## config.mk

```make
export PLATFORM = ihp-sg13g2
export DESIGN_NAME = fetch_ctrl
export DESIGN_NICKNAME = d
export VERILOG_FILES = /design/src/rtl/friscv_pkg.sv /design/src/rtl/fetch_buf.sv /design/src/rtl/mux_2_way.sv /design/src/rtl/fetch_ctrl.sv
export SDC_FILE = /design/constraint.sdc
export NUM_CORES = 1
export LEC_CHECK = 0
export BUFFER_PORTS_ARGS = -buffer_cell sg13g2_buf_2
export CAP_MARGIN = 20
export CORE_MARGIN = 24
export CORE_UTILIZATION = 45
export CTS_CLUSTER_DIAMETER = 120
export DETAILED_ROUTE_END_ITERATION = 8
export PLACE_DENSITY = 0.71
export SYNTH_ARGS = -nofsm -noshare
export SYNTH_HDL_FRONTEND = slang
export SYNTH_SLANG_ARGS = --single-unit
```

## constraint.sdc

```tcl
create_clock -name clk -period 1.87 [get_ports clk]
set_input_delay 0.0935 -clock clk [delete_from_list [all_inputs] [get_ports clk]]
set_output_delay 0.0935 -clock clk [all_outputs]
set_load 0.01 [all_outputs]
```

## src/rtl/friscv_pkg.sv

```systemverilog
// Shared architecture constants and fetch-stage types for the friscv core.
package friscv_pkg;

    localparam int ARCH       = 32;
    localparam int ARCH_BYTES = ARCH / 8;
    localparam int ALIGN_BITS = $clog2(ARCH_BYTES);

    localparam logic [ARCH-1:0] PC_STEP = ARCH'(ARCH_BYTES);

    typedef enum logic [1:0] {
        IDLE = 2'd0,
        REQ  = 2'd1,
        WAIT = 2'd2,
        HOLD = 2'd3
    } fetch_state_t;

    // Clears the sub-word offset so a target always lands on an instruction boundary.
    function automatic logic [ARCH-1:0] align_addr(input logic [ARCH-1:0] addr);
        return {addr[ARCH-1:ALIGN_BITS], {ALIGN_BITS{1'b0}}};
    endfunction

endpackage

```

## src/rtl/fetch_buf.sv

```systemverilog
// Output holding register for one fetched instruction: word, its PC and PC + one word.
module fetch_buf
    import friscv_pkg::*;
(
    input  logic            clk,
    input  logic            rst,
    input  logic            load,
    input  logic            clear,
    input  logic [31:0]     data_in,
    input  logic [ARCH-1:0] pc_in,
    output logic            valid,
    output logic [31:0]     data,
    output logic [ARCH-1:0] pc,
    output logic [ARCH-1:0] pc_incr
);

    // Contents are kept after clear so the outputs only move on a new load.
    always_ff @(posedge clk) begin
        if (rst) begin
            valid   <= 1'b0;
            data    <= '0;
            pc      <= '0;
            pc_incr <= '0;
        end else if (load) begin
            valid   <= 1'b1;
            data    <= data_in;
            pc      <= pc_in;
            pc_incr <= pc_in + PC_STEP;
        end else if (clear) begin
            valid   <= 1'b0;
        end
    end

endmodule

```

## src/rtl/mux_2_way.sv

```systemverilog
// Generic two-input multiplexer: y = sel ? d1 : d0.
module mux_2_way #(
    parameter int W = 32
) (
    input  logic         sel,
    input  logic [W-1:0] d0,
    input  logic [W-1:0] d1,
    output logic [W-1:0] y
);

    assign y = sel ? d1 : d0;

endmodule

```

## src/rtl/fetch_ctrl.sv

```systemverilog
// Instruction fetch controller: one outstanding imem request, redirect/kill handling,
// and a single-entry holding register towards decode.
module fetch_ctrl
    import friscv_pkg::*;
#(
    parameter logic [ARCH-1:0] RESET_VECTOR = '0
) (
    input  logic            clk,
    input  logic            rst,
    input  logic            redirect_in,
    input  logic [ARCH-1:0] redirect_addr_in,
    output logic            imem_req_out,
    output logic [ARCH-1:0] imem_addr_out,
    input  logic            imem_gnt_in,
    input  logic            imem_rvalid_in,
    input  logic [31:0]     imem_rdata_in,
    output logic            instr_valid_out,
    input  logic            instr_ready_in,
    output logic [31:0]     instr_out,
    output logic [ARCH-1:0] instr_pc_out,
    output logic [ARCH-1:0] instr_pc_incr_out,
    output logic            misalign_out,
    output fetch_state_t    dbg_state_out
);

    // Handshakes: imem request completes in the cycle imem_req_out && imem_gnt_in; its
    // data returns on a later imem_rvalid_in. An instruction transfers to decode in the
    // cycle instr_valid_out && instr_ready_in; outputs hold steady until that cycle.

    fetch_state_t    state;
    logic [ARCH-1:0] pc;
    logic            kill;
    logic            req_q;
    logic            misalign_q;

    logic [ARCH-1:0] pc_seq;
    logic [ARCH-1:0] pc_target;
    logic [ARCH-1:0] pc_next;
    logic            buf_load;
    logic            buf_clear;

    assign pc_seq    = pc + PC_STEP;
    assign pc_target = align_addr(redirect_addr_in);

    mux_2_way #(.W(ARCH)) u_pc_mux (
        .sel (redirect_in),
        .d0  (pc_seq),
        .d1  (pc_target),
        .y   (pc_next)
    );

    // A response is kept only if nothing redirected while it was in flight.
    assign buf_load  = (state == WAIT) && imem_rvalid_in && !kill && !redirect_in;
    assign buf_clear = (state == HOLD) && (instr_ready_in || redirect_in);

    fetch_buf u_fetch_buf (
        .clk     (clk),
        .rst     (rst),
        .load    (buf_load),
        .clear   (buf_clear),
        .data_in (imem_rdata_in),
        .pc_in   (pc),
        .valid   (instr_valid_out),
        .data    (instr_out),
        .pc      (instr_pc_out),
        .pc_incr (instr_pc_incr_out)
    );

    always_ff @(posedge clk) begin
        if (rst) begin
            state      <= IDLE;
            pc         <= RESET_VECTOR;
            kill       <= 1'b0;
            req_q      <= 1'b0;
            misalign_q <= 1'b0;
        end else begin
            misalign_q <= redirect_in && (redirect_addr_in[ALIGN_BITS-1:0] != '0);
            if (redirect_in || buf_load) begin
                pc <= pc_next;
            end
            case (state)
                IDLE: begin
                    state <= REQ;
                    req_q <= 1'b1;
                end
                REQ: begin
                    if (imem_gnt_in) begin
                        state <= WAIT;
                        req_q <= 1'b0;
                        kill  <= redirect_in;
                    end
                end
                WAIT: begin
                    if (imem_rvalid_in) begin
                        kill <= 1'b0;
                        if (kill || redirect_in) begin
                            state <= REQ;
                            req_q <= 1'b1;
                        end else begin
                            state <= HOLD;
                        end
                    end else if (redirect_in) begin
                        kill <= 1'b1;
                    end
                end
                HOLD: begin
                    if (instr_ready_in || redirect_in) begin
                        state <= REQ;
                        req_q <= 1'b1;
                    end
                end
                default: begin
                    state <= IDLE;
                    req_q <= 1'b0;
                end
            endcase
        end
    end

    assign imem_req_out  = req_q;
    assign imem_addr_out = pc;
    assign misalign_out  = misalign_q;
    assign dbg_state_out = state;

endmodule

```

======== After elaboration in Yosys (flattened, before gate mapping) ========
Index checks and enable logic that the tools add are counted.
word-level totals
  register bits after elaboration ......... 134
  input port bits ......................... 70
  output and inout bits ................... 133
  logic and storage cells ................. 52
cells by class
  add/sub/neg operators ................... 1
  eq/ne operators ......................... 8
  mux-type cells .......................... 17
  reductions and logical operators ........ 17
operator list
  cell                                                             number
  32-bit by 3-bit adder with 32-bit output, second input constant  1
  32-bit 2-to-1 mux                                                1
  1-bit 2-to-1 mux                                                 9
  2-bit 2-to-1 mux                                                 4
  2-bit one-hot mux with 4 select lines                            1
  3-bit AND reduction                                              2
  2-bit nonzero test                                               3
  1-bit logical AND                                                5
  2-bit == test, second input constant                             2
  2-bit by 1-bit != test with 1-bit output, second input constant  2
  2-bit != test, second input constant                             2
  1-bit one-hot mux with 4 select lines                            1
  4-bit AND reduction                                              1
  1-bit logical OR                                                 3
  3-bit != test, second input constant                             1
  2-bit by 1-bit == test with 1-bit output, second input constant  1
  1-bit logical NOT                                                2
  2-bit logical NOT                                                1
  1-bit one-hot mux with 2 select lines                            1

======== Logic depth before layout (Yosys ltp) ========
Gate-level depths: netlist of the first run.
  depth in word-level cells ............... 5
  gate-level depth with buffers ........... 9
  depth with buffers taken out ............ 5

======== By module ========
From an unflattened synthesis of the first run, not the netlist that was laid out.
unflattened totals
  cell total of the unflattened synthesis .. 778
  area, all modules ....................... 12820.6 µm²
by module, submodules not included
  module      times used  cells each  area an instance (µm²)  seq. area each (µm²)
  fetch_buf   1           477         8114.0                  4653.9
  fetch_ctrl  1           265         3940.9                  1812.6
  mux_2_way   1           36          765.7                   0.0

======== Least setup slack after synthesis of the first run ========
No wires, ideal clock.
  path type ............................... register to register
  start ................................... register pc[4], in the netlist imem_addr_out[4]
  end ..................................... register pc[26], in the netlist imem_addr_out[26]
  setup time .............................. 0.128 ns
  arrival time ............................ 1.215 ns
  data required time ...................... 1.742 ns
  slack ................................... 0.527 ns
  stages on the path, launching flop included .. 10
  path buffers ............................ 4
  period minus slack after synthesis ...... 1.343 ns
  path through ............................ dfrbpq_1 > buf_2 > and4_1 > buf_2 > nand4_1 > buf_2 > buf_4 > nor4_1 > xnor2_1 > a21oi_1
on the way
  word-level cells in the longest chain between the ends .. 2
ends and longest elaborated chain
  element                                   RTL line          RTL
  from (decl)                               fetch_ctrl.sv:31  logic [ARCH-1:0] pc;
  from (signal assigned)                    fetch_ctrl.sv:79  pc <= pc_next;
  32-bit by 3-bit adder with 32-bit output  fetch_ctrl.sv:42  assign pc_seq = pc + PC_STEP;
  32-bit 2-to-1 mux                         mux_2_way.sv:11   assign y = sel ? d1 : d0;
No other way between the ends.
A chain may end at the register's enable or synchronous reset.

======== Final worst setup path of the first run ========
  start ................................... register pc[3], in the netlist imem_addr_out[3]
  end ..................................... register u_fetch_buf.pc_incr[28]
on the way
  word-level cells in the longest chain between the ends .. 1
ends and longest elaborated chain
  element                                   RTL line         RTL
  32-bit by 3-bit adder with 32-bit output  fetch_buf.sv:28  pc_incr <= pc_in + PC_STEP;
  to (signal assigned)                      fetch_buf.sv:28
  to (decl)                                 fetch_buf.sv:14  output logic [ARCH-1:0] pc_incr
No other way between the ends.

==> results of run 1 <==
worst max-delay path: cells and delay by family, from the launching register on:
family / cells / cell delay (ps)
mux: 1 / 190
flops: 1 / 270
buf+inv: 1 / 210
simple gates: 3 / 820
compound gates: 1 / 80
flip-flops by register name (all words and copies together) (netlist names):
name,flops
u_fetch_buf.pc,30
misalign_out,1
u_fetch_buf.pc_incr,30
kill,1
imem_addr_out,30
u_fetch_buf.data,32
dbg_state_out,2
u_fetch_buf.valid,1
imem_req_out,1
cell families (layout without fill, tap and decap cells):
| logic type | Yosys count | after routing | share of synthesized area [%] |
|---|---|---|---|
| simple gates | 321 | 321 | 22.9 |
| buf+inv | 92 | 405 | 6.27 |
| compound gates | 155 | 155 | 12.2 |
| flops | 128 | 128 | 53.0 |
| xor+xnor | 39 | 39 | 4.78 |
| other cells | 2 | 134 | 0.123 |
| mux | 5 | 5 | 0.767 |
final cells by class:
type,instances,share of cell area (%)
clock buffers,49,8.82
inverters,11,0.351
multi-input cells,520,28.2
flip-flops and latches,128,36.8
tie cells,134,5.70
repair buffers,345,20.2
per-stage QoR:
stage / util, % / cells / hold slack, ps
after floorplan: - / 874 / 199
after global placement: 56.7 / 1077 / 265
after detailed placement: 56.7 / 1077 / 268
after CTS: 66.4 / 1187 / 2.28
after global routing: 66.4 / 1187 / 9.27
final: 66.4 / 1187 / 20.3
repair_timing:
| action | CTS | global route |
|---|---|---|
| resized for setup | 0 | 0 |
| hold buffers | 61 | 0 |
| endpoints found under the hold margin | 62 | 0 |
per-layer routing:
layer	GRT usage (%)	part of all wire, %
Metal5	0	0.023
Metal4	0	2.2
Metal3	14.1	43
Metal2	23.7	55
where the power goes:
part / switching (uW) / internal (uW) / total, uW
clock network: 999 / 2530 / 3530
logic: 214 / 205 / 419
registers: 52.3 / 3790 / 3840
how the worst max path moves through the flow:
stage,startpoint,end,slack (ps),depth (start not counted)
after floorplan,imem_addr_out[4]$_SDFFE_PP0P_,imem_addr_out[26]$_SDFFE_PP0P_,530,9
after global placement,imem_addr_out[3]$_SDFFE_PP0P_,imem_addr_out[23]$_SDFFE_PP0P_,300,6
after detailed placement,imem_addr_out[3]$_SDFFE_PP0P_,u_fetch_buf.pc_incr[28]$_SDFFE_PP0P_,220,6
after CTS,imem_addr_out[3]$_SDFFE_PP0P_,u_fetch_buf.pc_incr[28]$_SDFFE_PP0P_,180,6
after global routing,imem_addr_out[3]$_SDFFE_PP0P_,u_fetch_buf.pc_incr[28]$_SDFFE_PP0P_,80,6
final,imem_addr_out[3]$_SDFFE_PP0P_,u_fetch_buf.pc_incr[28]$_SDFFE_PP0P_,160,6
cells in the final DEF, fill, tap and decap left out, types with 8 or more instances in the layout:
cell / netlist / layout
a21oi_1: 103 / 103
nor4_1: 9 / 9
a22oi_1: 8 / 8
buf_2: 27 / 204
buf_8: 0 / 33
xor2_1: 10 / 10
nor2b_1: 8 / 8
nand4_1: 19 / 19
buf_16: 1 / 16
nor2_1: 41 / 41
nand2_1: 153 / 153
dfrbpq_1: 128 / 128
tiehi: 1 / 128
and2_1: 13 / 13
o21ai_1: 40 / 40
nand3_1: 17 / 17
dlygate4sd3_1: 0 / 61
xnor2_1: 29 / 29
inv_1: 11 / 11
buf_1: 52 / 78
nor3_1: 36 / 36
==> run_results.csv, run 1 <==
group,metric,value,unit
sta,worst_pin_slew,399,ps
sta,fanout_violations,1,
final_layout,fin_area,17100,um2
grt,grtUsageTotal,9.19,%
route,routed_via_density,5.41,
synthesis,ys.flop_type,"dfrbpq_1",
clock_network,root_buffer,"buf_8",
sta,min_period_over_period,91.6,%
place,gp_congestion,0.547,
final_layout,fill_cells,1250,
worst_setup_path,setup.worst_path.start_class,"flop",
clock_network,htreeDepth,5,
power_and_ir_drop,vdd_ir_drop_max,5.72,mV
clock_network,clock_latency,360,ps
worst_setup_path,crit_chain,"and4_1, nand4_1, buf_2, nor3_1, mux2_1, a21oi_1",
final_layout,multi_input_area,4810,um2
worst_hold_path,min_to,"imem_addr_out[31]$_SDFFE_PP0P_",
run_status,status,"complete, but fails checks",
worst_setup_path,cp-end-kind,"flop",
worst_setup_path,reg2reg_to,"u_fetch_buf.pc_incr[28]$_SDFFE_PP0P_",
worst_hold_path,hp-class,"in -> reg",
floorplan,ios,203,
place,portBuffers,196,
synthesis,avgSynthCellArea,16.0,um2
grt,grt_antenna_before_repair,0,
synthesis,synth-seq-area-share,53.0,%
route,totalWireLength,30700,um
sta,setup-tns-final,0,ps
route,metal4_length,680,um
worst_setup_path,reg2reg_depth,6,
synthesis,synth.most_common_cell,"nand2_1",
worst_hold_path,holdPathStages,3,
worst_setup_path,slowest_delay,390,ps
sta,min_period,1710,ps
sta,fmax,584,MHz
route,drcViolationCount,0,
final_layout,antenna_cells,0,
sta,hold_viol_final,0,
clock_network,cts_setup_buffers,0,
sta,setup_violations,0,
clock_network,clk_pin_slew_worst_paths,20,ps
sta,finalWorstSetupSlack,158,ps
synthesis,synth_area_leader_cell,"dfrbpq_1",
floorplan,start_util,46.1,%
synthesis,synthTopCellsByCount,"nand2_1 (153), dfrbpq_1 (128), a21oi_1 (103)",
clock_network,clockBufferDepth,3,
route,drt-metal2-wl,16800,um
final_layout,drive_above_1_share,21.9,%
route,drt-initial-drc-count,415,
sta,slew_viol_final,0,
final_layout,seq_area,6270,um2
run_status,violations,"max-fanout violations",
clock_network,numCtsBuffers,49,
floorplan,tap-cell-count,0,
place,dp_slack,216,ps
synthesis,synth_area,11800,um2
route,wl_metal3,13300,um
power_and_ir_drop,p_leak,0.662,uW
floorplan,rows,42,
grt,grt_pass1_wl,46500,um
final_layout,syn2layout_area_growth,44.1,%
synthesis,syn_inst,742,
route,first_pass_iters,4,
power_and_ir_drop,power.density,457,nW/um2
synthesis,synthDistinctLibCells,33,
sta,relSlewSlack,84.1,%
floorplan,core,25700,um2
run,max_cap_viol_count,0,
worst_setup_path,reg2reg_from,"imem_addr_out[3]$_SDFFE_PP0P_",
place,dpl.hpwl,23500,um
worst_setup_path,cp.arrival,1940,ps
clock_network,clock-sinks,128,
route,ant_nets,0,
worst_setup_path,r2r_setup_slack,160,ps
worst_setup_path,critPathKind,"reg -> reg",
sta,rsz0062_at_grt,"false",
floorplan,die_area,44200,um2
worst_setup_path,cp_data_required_time,2100,ps
grt,grt_max_degree,17,
worst_hold_path,min-delay-start,"rst",
floorplan,die_x,210,um
worst_setup_path,slowest_stage,"nand4_1",
clock_network,cts_tree,"built",
floorplan,dieHeight,210,um
worst_setup_path,crit_path_max_fanout,8,
route,vias,6423,
synthesis,yosys_warnings,1,
grt,first_global_vias,6517,
final_layout,nets,1259,
synthesis,synth_area_leaders,"dfrbpq_1 (53%), nand2_1 (9.4%), a21oi_1 (7.9%)",
synthesis,synth_top_cell_area_share,53.0,%
sta,finClkSkew,4.89,ps
synthesis,synth_seq_cells,128,
route,wl_per_cell,25.9,um
grt,grt_overflow_total,0,
power_and_ir_drop,power,7790,uW
place,placed_cell_area,14600,um2
No activity file was read; power rests on OpenSTA's default activity.
==> run 2: changes to the inputs <==
--- a/config.mk
+++ b/config.mk
@@ -12,6 +12,7 @@
 export CTS_CLUSTER_DIAMETER = 120
 export DETAILED_ROUTE_END_ITERATION = 8
 export PLACE_DENSITY = 0.71
+export RECOVER_POWER = 25
 export SYNTH_ARGS = -nofsm -noshare
 export SYNTH_HDL_FRONTEND = slang
 export SYNTH_SLANG_ARGS = --single-unit
==> run 2 against run 1 <==
Effect of this change:
- the run still ends with max-fanout violations unresolved
- sequential power is essentially flat
- hold slack is essentially flat
- first-iteration DRC count shrank 8.0%
- clock-buffer cell count is the same
- sequential share of layout area grew 0.25 points
- register-to-register slack is essentially flat
- core utilization shrank 0.45 points
- via count grew 0.92%
- global-route usage is the same
- critical path type unchanged
- critical endpoint unchanged
==> run_results.csv, run 2 (synthesis gave the netlist of run 1 again) <==
group,metric,value,unit
worst_setup_path,cp_data_required_time,2100,ps
power_and_ir_drop,p_leak,0.659,uW
run_status,violations,"max-fanout violations",
sta,hold_viol_final,0,
final_layout,layout_common_cells,"nand2_1 (153), buf_2 (141), buf_1 (141)",
place,dpl.hpwl,23500,um
sta,fanout_violations,1,
sta,finClkSkew,5.10,ps
final_layout,regMostFlops,"u_fetch_buf.data",
final_layout,nets,1259,
grt,grt_max_degree,17,
final_layout,final_cells,1187,
route,totalWireLength,30600,um
run,max_cap_viol_count,0,
route,wl_per_cell,25.8,um
worst_setup_path,crit_path_max_fanout,8,
run_status,status,"complete, but fails checks",
final_layout,drive_above_1_share,16.6,%
route,routed_via_density,5.46,
place,gp_congestion,0.547,
final_layout,fin_area,16900,um2
place,placed_cell_area,14600,um2
clock_network,cts_setup_buffers,0,
power_and_ir_drop,power_frac_seq,49.3,%
floorplan,tap-cell-count,0,
route,drcViolationCount,0,
sta,min_period_over_period,91.2,%
route,drt-initial-drc-count,382,
place,dp_slack,216,ps
power_and_ir_drop,p_int,6520,uW
sta,min_period,1710,ps
place,portBuffers,196,
power_and_ir_drop,clockPowerShare,45.4,%
clock_network,ctsHoldBuffers,61,
sta,slew_viol_final,0,
grt,grt_antenna_before_repair,0,
worst_setup_path,cp-end-kind,"flop",
route,first_pass_iters,4,
power_and_ir_drop,p_comb_share,5.3,%
sta,fmax,586,MHz
final_layout,antenna_cells,0,
final_layout,largest_reg_flops,32,
power_and_ir_drop,switchingPower,1270,uW
grt,grt_pass1_wl,46500,um
worst_setup_path,setup.worst_path.start_class,"flop",
sta,worst_pin_slew,390,ps
floorplan,die_area,44200,um2
clock_network,htreeDepth,5,
clock_network,clk_pin_slew_worst_paths,20,ps
sta,finalWorstSetupSlack,164,ps
sta,setup_violations,0,
clock_network,cts_tree,"built",
place,place_inst,1077,
route,vias,6482,
clock_network,clock-sinks,128,
grt,first_global_vias,6517,
worst_hold_path,hp-class,"in -> reg",
grt,grt_overflow_total,0,
clock_network,clock_latency,370,ps
final_layout,syn2layout_area_growth,43.2,%
worst_setup_path,cp.arrival,1930,ps
clock_network,numCtsBuffers,49,
final_layout,layout_commonest_cell,"nand2_1",
sta,rsz0062_at_grt,"false",
final_layout,final_util,66.0,%
floorplan,ios,203,
route,ant_nets,0,
clock_network,cts_resized,0,
power_and_ir_drop,power.density,460,nW/um2
grt,grtUsageTotal,9.19,%
floorplan,rows,42,
clock_network,root_buffer,"buf_8",
floorplan,start_util,46.1,%
worst_setup_path,critPathKind,"reg -> reg",
floorplan,die_x,210,um
floorplan,dieHeight,210,um
final_layout,fill_cells,1288,
clock_network,clockBufferDepth,3,
power_and_ir_drop,sw_frac_of_total,16.3,%
sta,relSlewSlack,84.5,%
floorplan,core,25700,um2
sta,setup-tns-final,0,ps
power_and_ir_drop,vdd_ir_drop_max,5.70,mV
## run 2: cell count changes in the layout (fill, tap and decap cells not counted)
| cell | delta |
|---|---|
| buf_2 | -63 |
| buf_1 | +63 |
## run 2: critical path, stage by stage, from the launching register on
cell and delay [ps]:
dfrbpq_1 270, and4_1 280, nand4_1 380, buf_2 210, nor3_1 150, mux2_1 190
a21oi_1 80
## run 2: power groups by stage
stage | Combinational [uW] | Clock (uW) | Sequential [uW]
4_1_cts | 412 | 3560 | 3840
5_1_grt | 458 | 3700 | 3840
6_report | 416 | 3530 | 3840
3_3_place_gp | 331 | 0 | 3860
3_5_place_dp | 331 | 0 | 3870
2_1_floorplan | 195 | 0 | 3850
## run 2: layout make-up
type / count / area (um2) / share of cell area, %
clock buffers: 49 / 1500 / 8.88
inverters: 11 / 59.9 / 0.353
multi-input cells: 520 / 4810 / 28.4
flip-flops and latches: 128 / 6270 / 37.0
tie cells: 134 / 973 / 5.74
repair buffers: 345 / 3330 / 19.6
## run 2: stage by stage
step | hold WS (ps) | total power [uW]
3_5_place_dp | 268 | 4200
4_1_cts | 2.28 | 7810
6_report | 20.4 | 7790
3_3_place_gp | 265 | 4190
2_1_floorplan | 199 | 4050
5_1_grt | 9.27 | 8000
## run 2: per-layer routing
metal,routed length [um],global-route usage (%),up-vias
Metal4,817,0,0
Metal2,16600,23.7,2988
Metal5,0,0,-
Metal3,13200,14.1,127
Metal1,-,-,3367
## run 2: path summary, 6_finish.rpt
check | start | to | slack, ps | cells after the start
setup / recovery | imem_addr_out[3]$_SDFFE_PP0P_ | u_fetch_buf.pc_incr[28]$_SDFFE_PP0P_ | 160 | 6
hold / removal | rst | imem_addr_out[31]$_SDFFE_PP0P_ | 20 | 3
hold reg to reg | u_fetch_buf.pc[5]$_SDFFE_PP0P_ | u_fetch_buf.pc[5]$_SDFFE_PP0P_ | 290 | 2
setup reg to reg | imem_addr_out[3]$_SDFFE_PP0P_ | u_fetch_buf.pc_incr[28]$_SDFFE_PP0P_ | 160 | 6
==> run 3: changes to the inputs <==
--- a/config.mk
+++ b/config.mk
@@ -5,13 +5,12 @@
 export SDC_FILE = /design/constraint.sdc
 export NUM_CORES = 1
 export LEC_CHECK = 0
-export BUFFER_PORTS_ARGS = -buffer_cell sg13g2_buf_2
 export CAP_MARGIN = 20
+export CORE_ASPECT_RATIO = 1.5
 export CORE_MARGIN = 24
 export CORE_UTILIZATION = 45
-export CTS_CLUSTER_DIAMETER = 120
 export DETAILED_ROUTE_END_ITERATION = 8
-export PLACE_DENSITY = 0.71
+export DONT_BUFFER_PORTS = 1
 export RECOVER_POWER = 25
 export SYNTH_ARGS = -nofsm -noshare
 export SYNTH_HDL_FRONTEND = slang
==> run 3 against run 2 <==
Effect of this change:
- the run still ends with max-fanout violations unresolved
- global-route usage increased by 0.11 points
- clock skew up 9.0 ps
- sequential cell count is the same
- wire length rose by 4.4%
- cell count is 14% lower
- sequential share of layout area grew 3.0 points
- first-iteration DRC count down 5.2%
- non-clock buffer count decreased by 167
- clock power about the same
- clock-buffer cell count unchanged
- largest power group unchanged
- setup slack got worse by 37 ps
- register-to-register slack worse by 40 ps
==> run_results.csv, run 3 (synthesis gave the netlist of run 1 again) <==
group,metric,value,unit
run_status,status,"complete, but fails checks",
run_status,violations,"max-fanout violations",
sta,slew_viol_final,0,
worst_hold_path,min_to,"dbg_state_out[1]$_SDFFE_PP0P_",
worst_hold_path,min-delay-start,"imem_gnt_in",
worst_hold_path,holdPathStages,3,
sta,relSlewSlack,87.3,%
route,vias,6085,
sta,finalWorstSetupSlack,127,ps
clock_network,clockBufferDepth,3,
final_layout,regMostFlops,"u_fetch_buf.data",
final_layout,largest_reg_flops,32,
clock_network,numCtsBuffers,49,
final_layout,layout_commonest_cell,"nand2_1",
worst_setup_path,setup.worst_path.start_class,"flop",
power_and_ir_drop,p_leak,0.714,uW
worst_setup_path,critPathKind,"reg -> reg",
route,metal4_length,1410,um
floorplan,start_util,46.5,%
grt,grt_max_degree,87,
sta,min_period_over_period,93.2,%
final_layout,nets,1092,
clock_network,clock-sinks,128,
place,dpl.hpwl,22700,um
run,max_cap_viol_count,0,
grt,grt_pass1_wl,46300,um
final_layout,final_util,61.6,%
clock_network,root_buffer,"buf_8",
route,totalWireLength,32000,um
floorplan,die_x,180,um
floorplan,tap-cell-count,0,
worst_setup_path,r2r_setup_slack,130,ps
worst_setup_path,cp-end-kind,"flop",
route,drt-initial-drc-count,362,
worst_setup_path,cp.arrival,1980,ps
floorplan,die_area,44500,um2
final_layout,syn2layout_area_growth,32.5,%
route,first_pass_iters,4,
floorplan,ios,203,
clock_network,htreeDepth,5,
worst_setup_path,crit_path_max_fanout,8,
sta,fmax,574,MHz
worst_setup_path,reg2reg_from,"dbg_state_out[1]$_SDFFE_PP0P_",
sta,hold_viol_final,0,
sta,setup_violations,0,
worst_setup_path,critical_path.startpoint,"dbg_state_out[1]$_SDFFE_PP0P_",
sta,setup-tns-final,0,ps
worst_setup_path,reg2reg_to,"u_fetch_buf.data[2]$_SDFFE_PP0P_",
floorplan,core,25400,um2
power_and_ir_drop,power,7730,uW
route,ant_nets,0,
grt,first_global_vias,5928,
route,drt-metal2-wl,17400,um
grt,grt_overflow_total,0,
sta,fanout_violations,1,
clock_network,clk_pin_slew_worst_paths,20,ps
route,routed_via_density,5.97,
floorplan,dieHeight,247,um
power_and_ir_drop,power.density,493,nW/um2
final_layout,drive_above_1_share,6.47,%
clock_network,clock_latency,370,ps
sta,min_period,1740,ps
final_layout,antenna_cells,0,
grt,grtUsageTotal,9.30,%
grt,grt_antenna_before_repair,0,
clock_network,cts_tree,"built",
power_and_ir_drop,vdd_ir_drop_max,5.00,mV
final_layout,layout_common_cells,"nand2_1 (153), dfrbpq_1 (128), tiehi (128)",
sta,finClkSkew,14.1,ps
floorplan,rows,51,
place,portBuffers,0,
route,wl_metal3,13100,um
place,gp_congestion,0.553,
worst_setup_path,reg2reg_depth,9,
worst_hold_path,hp-class,"in -> reg",
place,dp_slack,235,ps
route,drcViolationCount,0,
worst_setup_path,cp_data_required_time,2110,ps
sta,worst_pin_slew,319,ps
route,wl_per_cell,31.3,um
==> run 3: changes by cell type in the layout (fill, tap and decap cells not counted) <==
cell / change
nor2_2: +1
dlygate4sd3_1: +18
buf_1: -53
buf_2: -134
buf_8: +2
nor2_1: -1
==> run 3: worst max path at each step <==
stage | to | slack, ps
final | u_fetch_buf.data[2]$_SDFFE_PP0P_ | 130
after global routing | u_fetch_buf.data[2]$_SDFFE_PP0P_ | -30
after CTS | imem_addr_out[30]$_SDFFE_PP0P_ | 7
after detailed placement | imem_addr_out[23]$_SDFFE_PP0P_ | 230
after global placement | imem_addr_out[31]$_SDFFE_PP0P_ | 290
after floorplan | imem_addr_out[26]$_SDFFE_PP0P_ | 530
==> run 3: repair_timing <==
item | 4_1_cts | 5_1_grt
endpoints found under the setup margin | 0 | 14
setup buffers | 0 | 5
resized for setup | 0 | 5
hold buffers | 79 | 0
hold endpoints to repair | 111 | 0
==> run 3: per-stage QoR <==
stage,hold WS (ps),cell area (um2),cells
after floorplan,199,12800,874
after global placement,197,12700,867
after detailed placement,193,12700,867
after CTS,2.33,15500,995
after global routing,1.50,15700,1020
final,18.2,15700,1020
==> run 3: metal layers <==
metal   GRT usage [%]  vias to the layer above  part of all wire (%)
Metal3           13.4                      235                    41
Metal4        0.00993                        6                   4.4
Metal1              -                     3028                     -
Metal5              0                        -                  0.12
Metal2           25.1                     2816                    54
==> run 3: critical path, cell delays in order (launching register included) <==
cell           delay, ps
dfrbpq_1             280
nand3b_1             160
buf_4                120
nor3_2                80
buf_2                150
buf_1                170
buf_2                160
nand2_1               70
a21oi_1               60
dlygate4sd3_1        370
==> run 3: layout make-up <==
class                   instances  area (um2)
multi-input cells             520        4810
inverters                      11        59.9
repair buffers                178        2070
flip-flops and latches        128        6270
fillers                      1283        9760
clock buffers                  49        1500
tie cells                     134         973
==> run 3: where the power goes <==
group          switching, uW  total, uW  internal, uW
combinational            189        342           153
sequential              64.8       3850          3790
clock                   1010       3540          2530
